[src/rtl/debug_pkg.sv]
// Shared display constants for the debug monitor: segment glyphs and
// digit/segment drive polarity.
package debug_pkg;

  localparam logic       ANODE_ON  = 1'b0;
  localparam logic       ANODE_OFF = 1'b1;
  localparam logic [6:0] SEG_BLANK = 7'h7F;

  // Active-low {g,f,e,d,c,b,a}; entry 0 is the rightmost element.
  localparam logic [15:0][6:0] GLYPH_TBL = {
    7'h0E, 7'h06, 7'h21, 7'h46, 7'h03, 7'h08, 7'h10, 7'h00,
    7'h78, 7'h02, 7'h12, 7'h19, 7'h30, 7'h24, 7'h79, 7'h40
  };

endpackage

[src/rtl/hex_seg7.sv]
// Combinational hex nibble to active-low seven-segment glyph.
module hex_seg7
  import debug_pkg::*;
(
  input  logic [3:0] hex_i,
  output logic [6:0] seg_o
);

  assign seg_o = GLYPH_TBL[hex_i];

endmodule

[src/rtl/debug_monitor.sv]
// On-board debug monitor: channel capture with freeze, scanned hex display,
// and a debounced single-step clock enable.
module debug_monitor
  import debug_pkg::*;
#(
  parameter int NUM_CH       = 16,
  parameter int DATA_W       = 32,
  parameter int DIGITS       = 4,
  parameter int REFRESH_DIV  = 100000,
  parameter int DEBOUNCE_CYC = 500000
) (
  input  logic                       clk,
  input  logic                       rst,
  input  logic [NUM_CH*DATA_W-1:0]   probe_bus,
  input  logic [$clog2(NUM_CH)-1:0]  ch_sel,
  input  logic [2:0]                 page_sel,
  input  logic                       freeze,
  input  logic                       run_mode,
  input  logic                       step_btn,
  output logic                       step_en,
  output logic [15:0]                leds,
  output logic [DIGITS-1:0]          anode,
  output logic [6:0]                 seg
);

  localparam int WIN_W     = 4 * DIGITS;
  localparam int NUM_PAGES = DATA_W / WIN_W;
  localparam int REF_W     = $clog2(REFRESH_DIV);
  localparam int DIG_W     = (DIGITS > 1) ? $clog2(DIGITS) : 1;
  localparam int DB_W      = $clog2(DEBOUNCE_CYC);

  logic [DATA_W-1:0] cap_q, cap_d;

  always_comb begin
    cap_d = cap_q;
    if (!freeze) begin
      if (int'(ch_sel) < NUM_CH) cap_d = probe_bus[int'(ch_sel)*DATA_W +: DATA_W];
      else                       cap_d = '1;
    end
  end

  always_ff @(posedge clk) begin
    if (rst) cap_q <= '0;
    else     cap_q <= cap_d;
  end

  if (DATA_W >= 16) begin : g_leds_full
    assign leds = cap_q[15:0];
  end else begin : g_leds_narrow
    assign leds = {{(16-DATA_W){1'b0}}, cap_q};
  end

  logic [2:0]       page_eff;
  logic [WIN_W-1:0] window;
  logic [3:0]       nibble;
  logic [6:0]       glyph;

  assign page_eff = (int'(page_sel) < NUM_PAGES) ? page_sel : 3'd0;
  assign window   = cap_q[int'(page_eff)*WIN_W +: WIN_W];

  logic [REF_W-1:0]  ref_q;
  logic [DIG_W-1:0]  digit_q;
  logic              upd_q;
  logic              wrap;
  logic [DIGITS-1:0] anode_q, anode_d;
  logic [6:0]        seg_q;

  assign wrap   = (ref_q == REF_W'(REFRESH_DIV-1));
  assign nibble = window[int'(digit_q)*4 +: 4];

  hex_seg7 u_hex_seg7 (
    .hex_i (nibble),
    .seg_o (glyph)
  );

  always_comb begin
    anode_d = '1;
    for (int i = 0; i < DIGITS; i++)
      anode_d[i] = (DIG_W'(i) == digit_q) ? ANODE_ON : ANODE_OFF;
  end

  // Display registers load one cycle after the digit index moves.
  always_ff @(posedge clk) begin
    if (rst) begin
      ref_q   <= '0;
      digit_q <= '0;
      upd_q   <= 1'b0;
      anode_q <= {DIGITS{ANODE_OFF}};
      seg_q   <= SEG_BLANK;
    end else begin
      ref_q <= wrap ? '0 : ref_q + 1'b1;
      upd_q <= wrap;
      if (wrap)
        digit_q <= (digit_q == DIG_W'(DIGITS-1)) ? '0 : digit_q + 1'b1;
      if (upd_q) begin
        anode_q <= anode_d;
        seg_q   <= glyph;
      end
    end
  end

  assign anode = anode_q;
  assign seg   = seg_q;

  logic            sync1_q, sync2_q;
  logic            acc_q, arm_q, pulse_q;
  logic [DB_W-1:0] db_cnt_q;
  logic [1:0]      settle_q;
  logic            db_hit;

  assign db_hit = (sync2_q != acc_q) && (db_cnt_q == DB_W'(DEBOUNCE_CYC-1));

  // arm_q blocks a step for a button already held when reset released;
  // settle_q waits out the synchroniser's stale post-reset zeros.
  always_ff @(posedge clk) begin
    if (rst) begin
      sync1_q  <= 1'b0;
      sync2_q  <= 1'b0;
      acc_q    <= 1'b0;
      db_cnt_q <= '0;
      pulse_q  <= 1'b0;
      arm_q    <= 1'b0;
      settle_q <= 2'd0;
    end else begin
      sync1_q <= step_btn;
      sync2_q <= sync1_q;
      if (sync2_q == acc_q) begin
        db_cnt_q <= '0;
      end else if (db_hit) begin
        db_cnt_q <= '0;
        acc_q    <= sync2_q;
      end else begin
        db_cnt_q <= db_cnt_q + 1'b1;
      end
      pulse_q <= db_hit && sync2_q && arm_q;
      if (settle_q != 2'd2)           settle_q <= settle_q + 2'd1;
      else if (!acc_q && !sync2_q)    arm_q    <= 1'b1;
    end
  end

  assign step_en = rst ? 1'b0 : (run_mode | pulse_q);

endmodule

[config.mk]
export PLATFORM = asap7
export DESIGN_NAME = debug_monitor
export DESIGN_NICKNAME = d
export VERILOG_FILES = /design/src/rtl/debug_pkg.sv /design/src/rtl/hex_seg7.sv /design/src/rtl/debug_monitor.sv
export SDC_FILE = /design/constraint.sdc
export NUM_CORES = 1
export LEC_CHECK = 0
export ABC_CLOCK_PERIOD_IN_PS = 380
export BUFFER_PORTS_ARGS = -buffer_cell BUFx2_ASAP7_75t_R
export CORE_MARGIN = 1
export CORE_UTILIZATION = 40
export CORNER = BC
export CTS_BUF_LIST = BUFx4_ASAP7_75t_R BUFx8_ASAP7_75t_R BUFx16f_ASAP7_75t_R
export CTS_CLUSTER_DIAMETER = 20
export DETAILED_ROUTE_END_ITERATION = 12
export PLACE_DENSITY = 0.77
export SLEW_MARGIN = 0
export SYNTH_ARGS = -nofsm -noshare
export SYNTH_HDL_FRONTEND = slang
export SYNTH_SLANG_ARGS = --single-unit
[constraint.sdc]
# times in ps, capacitances in fF
create_clock -name clk -period 380 [get_ports clk]
set_clock_uncertainty 15 [all_clocks]
set_input_delay 57 -clock clk [delete_from_list [all_inputs] [get_ports clk]]
set_output_delay 57 -clock clk [all_outputs]
set_load 1 [all_outputs]
==> results.json, run 1 <==
{
  "route.detailed.wl_per_inst_um": 2.53,
  "grt_max_degree": 129,
  "htree_levels": 3,
  "finalWirelength_um": 5330,
  "antennaDiodeCount": 0,
  "vias": 15435,
  "crit_fanout": 6,
  "worst-r2r-setup-slack_ps": 53,
  "cp_cell_sequence": "OR5x1 -> OR5x1 -> OR4x2 -> OR4x2 -> OR4x2 -> XOR2x2 -> AND2x2",
  "postSynthCellCount": 1525,
  "avgSynthCellArea_um2": 0.100,
  "synth_ff_type": "DFFHQNx1",
  "critPathSlowestCell": "DFFHQNx1",
  "status": "finished, final reports clean",
  "start_util": 0.404,
  "yosysWarnings": 1,
  "grt.overflow.total": 0,
  "place.port_buffers": 551,
  "cts_tree": "built",
  "area_growth_syn_to_layout_pct": 24.3,
  "final.min_clock_period_ps": 327,
  "clock_sinks": 89,
  "setup_viol": 0,
  "io_pins": 552,
  "arrival_ps": 352,
  "max_freq_ghz": 3.06,
  "p_leak_nw": 125,
  "synthTopCellsByArea": "DFFHQNx1, OA211x2, AO21x1",
  "cts_made_buffers": 9,
  "syn_nets": 2049,
  "grt_pass1_wl_um": 7710,
  "worstSkewPairLatency_ps": 49,
  "yosys.area.top_type_share": 0.170,
  "power_frac_comb": 0.488,
  "setup_ws_ps": 53.3,
  "dr.pass1.iters": 4,
  "ys_seq_elements": 89,
  "root_buffer": "BUFx4",
  "post-dp-hpwl_um": 4480,
  "drive_gt1_frac": 0.549,
  "regArea_um2": 26.0,
  "drt_iter0_markers": 531,
  "p_seq_frac": 0.346,
  "timing.final.crit_share": 0.860,
  "ys_seq_area_frac": 0.170,
  "crit_top_cell": "OR4x2",
  "hold_viol": 0,
  "die_y_um": 21.6,
  "syn_area_um2": 153,
  "worstMarginPinSlew_ps": 219,
  "p_int_mw": 0.752,
  "worst_setup_path_end_kind": "flop",
  "drt-vias-per-instance": 7.32,
  "grt_use_total": 0.134,
  "rows": 72,
  "synth_most_common_cell": "AO21x1",
  "post-place-ws_ps": 53.0,
  "drv_slew": 0,
  "pwr_density_cell_mw_per_mm2": 5820,
  "dp.cells": 2094,
  "vdd_ir_drop_max_mv": 2.05,
  "rsz0062_at_grt": "false",
  "drc": 0,
  "max_stage_delay_ps": 50,
  "hold_buffers": 0,
  "multi_input_area_um2": 108,
  "cp.buffers_inverters": 0,
  "p_sw_mw": 0.356,
  "worst-setup-path-type": "reg2reg",
  "die_w_um": 21.6,
  "die-area_um2": 465,
  "cts.path.max_buffers": 2,
  "synth.distinct_cells": 32,
  "coreArea_um2": 379,
  "nNetsFinal": 2485,
  "holdCritPathClass": "in2reg",
  "switching_share": 0.321,
  "yosys.area.top_type": "DFFHQNx1",
  "crit_family": "simple AND/OR/NAND/NOR gates",
  "worstSetupStartpointType": "flop",
  "async_flop_share": 0,
  "grt_pass1_vias": 14863,
  "max-cap-violations": 0,
  "antenna_left": 0,
  "filler_cell_count": 2160,
  "fin_tns_setup_ps": 0,
  "cts_setup_buffers": 0,
  "finalWeightedCongestion": 0.650,
  "synth_common_cells": "AO21x1, NAND2x1, OA211x2",
  "clk_pin_slew_ps": 19,
  "p_clk_frac": 0.166,
  "postCtsResizedCells": 0,
  "finalNonFillerCells": 2108,
  "relSlewSlack": 0.317,
  "cp.required_ps": 406
}
## sequential cells by signal (all words and copies together) (netlist names)
signal,cells
db_cnt_q,19
digit_q,2
anode,4
upd_q,1
acc_q,1
seg,7
sync2_q,1
ref_q,17
settle_q,2
arm_q,1
cap_q,32
pulse_q,1
sync1_q,1
## cells in the final DEF (no fill, tap or decap), types with 4 or more instances in the layout
cell	n
BUFx6f	9
OR2x2	72
NAND2x1	195
NOR2x1	11
OR5x1	9
OR3x4	4
INVx1	176
OR3x1	80
BUFx2	550
OR4x1	11
XOR2x2	9
AO221x1	8
OA21x2	42
BUFx4	10
XNOR2x2	5
INVx2	4
AND3x1	33
DFFHQNx1	89
OA211x2	194
AOI221x1	5
OAI21x1	16
AO21x1	204
AND2x2	157
BUFx3	13
AOI21x1	35
AND4x1	9
## final timing paths
path                     startpoint                      end  cells after the start
min                        step_btn       sync1_q$_SDFF_PP0_                      2
max          db_cnt_q[0]$_SDFF_PP0_  db_cnt_q[18]$_SDFF_PP0_                      7
max reg2reg  db_cnt_q[0]$_SDFF_PP0_  db_cnt_q[18]$_SDFF_PP0_                      7
min reg2reg      sync1_q$_SDFF_PP0_       sync2_q$_SDFF_PP0_                      1
## cell type report
cell class / instances / share of cell area
clock buffer: 10 / 0.00537
clock inverter: 4 / 0.00138
inverter: 178 / 0.0411
multi-input combinational: 1111 / 0.570
sequential: 89 / 0.136
tap: 144 / 0.0221
timing repair buffer: 572 / 0.224
## power by group through the flow
stage               clock network (mW)  logic [mW]  registers, mW
finish                           0.184       0.540          0.383
CTS                              0.185       0.537          0.384
global route                     0.194       0.561          0.384
floorplan                            0       0.380          0.393
global placement                     0       0.532          0.397
detailed placement                   0       0.536          0.397
## per-stage QoR
step / total power [mW] / cell area [µm²] / hold slack (ps) / utilization
after floorplan: 0.773 / 153 / 17.8 / -
after global placement: 0.929 / 189 / 18.4 / 0.499
after detailed placement: 0.934 / 189 / 19.4 / 0.499
after CTS: 1.11 / 190 / 3.60 / 0.502
after global routing: 1.14 / 190 / 1.94 / 0.502
final: 1.11 / 190 / 5.10 / 0.502
## worst reg2reg max path, delay by kind of cell (launching register included)
kind / cells / stage delay [ps]
xor gates and xnor gates: 1 / 26
DFF: 1 / 50
and+or+nand+nor: 6 / 229
## logic make-up after synthesis
logic type / count (synthesis) / share of synthesized area
flops: 89 / 0.170
buf+inv: 325 / 0.122
compound gates: 508 / 0.350
fa+ha+maj: 1 / 0.000857
xor+xnor: 14 / 0.0147
simple gates: 588 / 0.342
## layer usage
| metal | vias to the layer above | global-route usage | wire (µm) |
|---|---|---|---|
| M1 | 6048 | - | - |
| M2 | 7712 | 0.265 | 1710 |
| M3 | 1229 | 0.240 | 2270 |
| M4 | 438 | 0.0723 | 735 |
| M5 | 4 | 0.0895 | 605 |
| M6 | 4 | 0 | 0 |
| M7 | - | 0 | 8 |
No activity file was read; power rests on OpenSTA's default activity.
==> run 2: changes to the inputs <==
Settings changed: CORE_UTILIZATION 40 to 35, HOLD_SLACK_MARGIN from default to 15.0, PLACE_DENSITY 0.77 to 0.7.
==> results.json, run 2 (synthesized netlist as in run 1, its figures left out) <==
{
  "status": "finished, final reports clean",
  "drv_slew": 0,
  "vias": 15281,
  "drive_gt1_frac": 0.551,
  "die_w_um": 22.9,
  "grt_max_degree": 129,
  "hp-start": "sync1_q$_SDFF_PP0_",
  "cp.required_ps": 409,
  "antenna_left": 0,
  "area_growth_syn_to_layout_pct": 25.1,
  "drt_iter0_markers": 432,
  "arrival_ps": 350,
  "drt-vias-per-instance": 7.19,
  "max-cap-violations": 0,
  "largest_register_ffs": 32,
  "max_freq_ghz": 3.11,
  "rows": 77,
  "drc": 0,
  "worst-setup-path-type": "reg2reg",
  "finalWirelength_um": 5500,
  "p_leak_nw": 126,
  "rsz0062_at_grt": "false",
  "holdCritPathClass": "reg2reg",
  "p_total_mw": 1.14,
  "mostFrequentLayoutCells": "BUFx2, AO21x1, NAND2x1",
  "die-area_um2": 525,
  "post-dp-hpwl_um": 4620,
  "setup_viol": 0,
  "pwr_density_cell_mw_per_mm2": 5960,
  "dr.pass1.iters": 5,
  "min_path_cells": 1,
  "worst-r2r-setup-slack_ps": 59,
  "place.port_buffers": 551,
  "io_pins": 552,
  "setup_ws_ps": 58.9,
  "cts.path.max_buffers": 2,
  "antennaDiodeCount": 0,
  "cts_tree": "built",
  "grt_pass1_vias": 14781,
  "hold_path_end": "sync2_q$_SDFF_PP0_",
  "grt.overflow.total": 0,
  "timing.final.crit_share": 0.845,
  "clock_sinks": 89,
  "final_common_cell": "BUFx2",
  "route.detailed.wl_per_inst_um": 2.59,
  "final.min_clock_period_ps": 321,
  "fin_tns_setup_ps": 0,
  "grt_pass1_wl_um": 7960,
  "reg2reg_from": "db_cnt_q[0]$_SDFF_PP0_",
  "hold_viol": 0,
  "start_util": 0.353,
  "vdd_ir_drop_max_mv": 2.67,
  "relSlewSlack": 0.487,
  "htree_levels": 3,
  "cts_setup_buffers": 0,
  "cts_made_buffers": 9,
  "worst_setup_path_end_kind": "flop",
  "root_buffer": "BUFx4",
  "nNetsFinal": 2490,
  "regMostFlops": "cap_q",
  "finalWeightedCongestion": 0.599,
  "reg.largest.list": "cap_q (32), db_cnt_q (19), ref_q (17)",
  "r2r-end": "db_cnt_q[18]$_SDFF_PP0_",
  "worstSkewPairLatency_ps": 51,
  "worstSetupStartpointType": "flop",
  "crit_fanout": 6,
  "post-place-ws_ps": 56.3,
  "r2r_cells": 7,
  "die_y_um": 22.9,
  "clk_pin_slew_ps": 21,
  "worstMarginPinSlew_ps": 164,
  "coreArea_um2": 433,
  "grt_use_total": 0.121
}
-- run 2: changes by cell type in the layout (fill, tap and decap cells not counted) --
cell	previous run	this run
BUFx2	550	553
BUFx3	13	11
BUFx6f	9	13
BUFx8	0	1
INVx2	4	3
INVx3	2	1
INVx6	0	3
-- run 2: layer usage --
metal / GRT usage / wire length [µm]
M2: 0.237 / 1800
M3: 0.217 / 2340
M4: 0.0709 / 772
M5: 0.0757 / 580
M6: 0 / 0
M7: 0 / 0
-- run 2: per-stage QoR --
stage	cell area [µm²]	utilization	std cells	hold slack, ps
floorplan	153	-	1525	17.8
global placement	190	0.438	2106	18.4
detailed placement	190	0.438	2106	18.5
CTS	192	0.442	2125	18.7
global route	192	0.442	2125	19.5
finish	192	0.442	2125	18.6
-- run 2: area by class of cell --
| cell class | count | area [µm²] |
|---|---|---|
| Clock buffer | 11 | 1.20 |
| Fill cell | 2335 | 242 |
| Tap cell | 154 | 4.49 |
| Timing Repair Buffer | 577 | 43.2 |
| Inverter | 178 | 7.81 |
| Multi-Input combinational cell | 1111 | 108 |
| Clock inverter | 5 | 0.481 |
| Sequential cell | 89 | 26.0 |
-- run 2: worst max path at each step --
stage,to,cells after the start,start
2_1_floorplan,db_cnt_q[18]$_SDFF_PP0_,8,db_cnt_q[0]$_SDFF_PP0_
3_3_place_gp,db_cnt_q[18]$_SDFF_PP0_,7,db_cnt_q[0]$_SDFF_PP0_
3_5_place_dp,db_cnt_q[18]$_SDFF_PP0_,7,db_cnt_q[0]$_SDFF_PP0_
4_1_cts,db_cnt_q[18]$_SDFF_PP0_,7,db_cnt_q[0]$_SDFF_PP0_
5_1_grt,db_cnt_q[18]$_SDFF_PP0_,7,db_cnt_q[0]$_SDFF_PP0_
6_report,db_cnt_q[18]$_SDFF_PP0_,7,db_cnt_q[0]$_SDFF_PP0_
-- run 2: power breakdown --
group          switching, mW  total (mW)  internal [mW]
clock network          0.132       0.217         0.0845
registers             0.0165       0.384          0.368
logic                  0.224       0.540          0.316
total                  0.372        1.14          0.769
-- run 2: worst max-delay path, stage by stage (launching register included) --
cell and delay, ps:
DFFHQNx1 50, OR5x1 47, OR5x1 47, OR4x2 41, OR4x2 39, OR4x2 35
XOR2x2 25, AND2x2 14
-- run 2: timing repair --
item / CTS / global route
resized for setup: 0 / 0
endpoints found under the hold margin: 2 / 0
hold buffers: 3 / 0
==> run 3: changes to the inputs <==
Settings changed: ABC_CLOCK_PERIOD_IN_PS 380 to 310.
Clock period 380 ps to 310 ps, I/O delays scaled along.
==> results.json, run 3 (synthesized netlist as in run 1, its figures left out) <==
{
  "root_buffer": "BUFx4",
  "relSlewSlack": 0.584,
  "finalNonFillerCells": 2147,
  "grt_max_degree": 78,
  "max_freq_ghz": 3.46,
  "cts_tree": "built",
  "drc": 0,
  "final_common_cell": "BUFx2",
  "cp_cell_sequence": "OR5x1 -> OR5x1 -> OR4x2 -> OR4x2 -> OR4x2 -> XOR2x2 -> AND2x2",
  "crit_fanout": 5,
  "htree_levels": 3,
  "nNetsFinal": 2512,
  "die_w_um": 22.9,
  "reg.largest.list": "cap_q (32), db_cnt_q (19), ref_q (17)",
  "max_stage_delay_ps": 48,
  "dr.pass1.iters": 4,
  "final.min_clock_period_ps": 289,
  "dp.cells": 2126,
  "drt-vias-per-instance": 7.18,
  "status": "finished, final reports clean",
  "p_leak_nw": 128,
  "min_path_cells": 1,
  "die_y_um": 22.9,
  "dpl_cell_area_um2": 192,
  "grt_use_total": 0.120,
  "r2r_cells": 7,
  "mostFrequentLayoutCells": "BUFx2, AO21x1, NAND2x1",
  "critPathSlowestCell": "DFFHQNx1",
  "postCtsResizedCells": 0,
  "fin_tns_setup_ps": 0,
  "regMostFlops": "cap_q",
  "clk_pin_slew_ps": 20,
  "worst_setup_path_end_kind": "flop",
  "finalWirelength_um": 5460,
  "worstSetupStartpointType": "flop",
  "start_util": 0.353,
  "worstMarginPinSlew_ps": 133,
  "worst-setup-path-type": "reg2reg",
  "grt_pass1_wl_um": 7910,
  "worstSkewPairLatency_ps": 50,
  "vdd_ir_drop_max_mv": 3.86,
  "cts.path.max_buffers": 2,
  "cts_made_buffers": 9,
  "setup_viol": 0,
  "post-dp-hpwl_um": 4650,
  "io_pins": 552,
  "pwr_density_cell_mw_per_mm2": 7350,
  "fin_util": 0.447,
  "antenna_left": 0,
  "rsz0062_at_grt": "false",
  "clock_sinks": 89,
  "timing.final.crit_share": 0.933,
  "antennaDiodeCount": 0,
  "place.port_buffers": 551,
  "crit_top_cell": "OR4x2",
  "die-area_um2": 525,
  "largest_register_ffs": 32,
  "route.detailed.wl_per_inst_um": 2.54,
  "max-cap-violations": 0,
  "grt.overflow.total": 0,
  "drive_gt1_frac": 0.556,
  "vias": 15424,
  "rows": 77,
  "holdCritPathClass": "reg2reg",
  "hold_viol": 0,
  "finalWeightedCongestion": 0.627,
  "stdcell_area_um2": 194,
  "arrival_ps": 315,
  "area_growth_syn_to_layout_pct": 26.6,
  "grt_pass1_vias": 14744,
  "drv_slew": 0,
  "drt_iter0_markers": 376,
  "coreArea_um2": 433,
  "cp.required_ps": 336
}
[run 3: changes by cell type in the layout (fill, tap and decap cells not counted)]
cell,delta
BUFx3,+16
BUFx4,+1
INVx6,-2
BUFx2,+2
BUFx16f,+1
BUFx6f,+4
[run 3: metrics by stage]
stage / hold slack [ps] / worst slack (ps) / power (mW)
2_1_floorplan: 17.8 / 1.94 / 0.948
3_3_place_gp: 18.4 / 23.5 / 1.15
3_5_place_dp: 18.6 / 20.2 / 1.15
4_1_cts: 15.4 / 22.2 / 1.43
5_1_grt: 17.5 / 17.4 / 1.47
6_report: 18.2 / 20.7 / 1.43
[run 3: power breakdown]
group,switching (mW),total [mW],leakage [nW],internal [mW]
logic,0.278,0.669,113,0.391
clock network,0.153,0.286,1.49,0.134
registers,0.0186,0.470,14.1,0.451
total,0.449,1.43,128,0.976
[run 3: per-layer routing]
metal,routed length [µm],GRT usage
M2,1840,0.240
M3,2290,0.212
M4,746,0.0697
M5,581,0.0769
M6,0,0
M7,0,0
[run 3: layout make-up]
cell class	instances	area, µm²
well taps	154	4.49
fillers	2338	240
flip-flops and latches	89	26.0
repair buffers	599	45.3
clock inverters	3	0.248
inverters	178	7.81
clock buffers	13	1.62
multi-input cells	1111	108
[run 3: worst max-delay path, delay by kind of cell (launching register included)]
kind	cells	cell delay, ps
flip-flops	1	48
XOR/XNOR	1	25
AND/OR/NAND/NOR	6	192
[run 3: worst paths after layout]
path	from	end	slack, ps
worst min-delay path	sync1_q$_SDFF_PP0_	sync2_q$_SDFF_PP0_	18
worst min register to register	sync1_q$_SDFF_PP0_	sync2_q$_SDFF_PP0_	18
worst max register to register	db_cnt_q[1]$_SDFF_PP0_	db_cnt_q[18]$_SDFF_PP0_	21
worst max-delay path	db_cnt_q[1]$_SDFF_PP0_	db_cnt_q[18]$_SDFF_PP0_	21
[run 3: what timing repair did]
action / in CTS / in global routing
hold buffers: 4 / 1
setup buffers: 0 / 0
hold endpoints to repair: 7 / 1
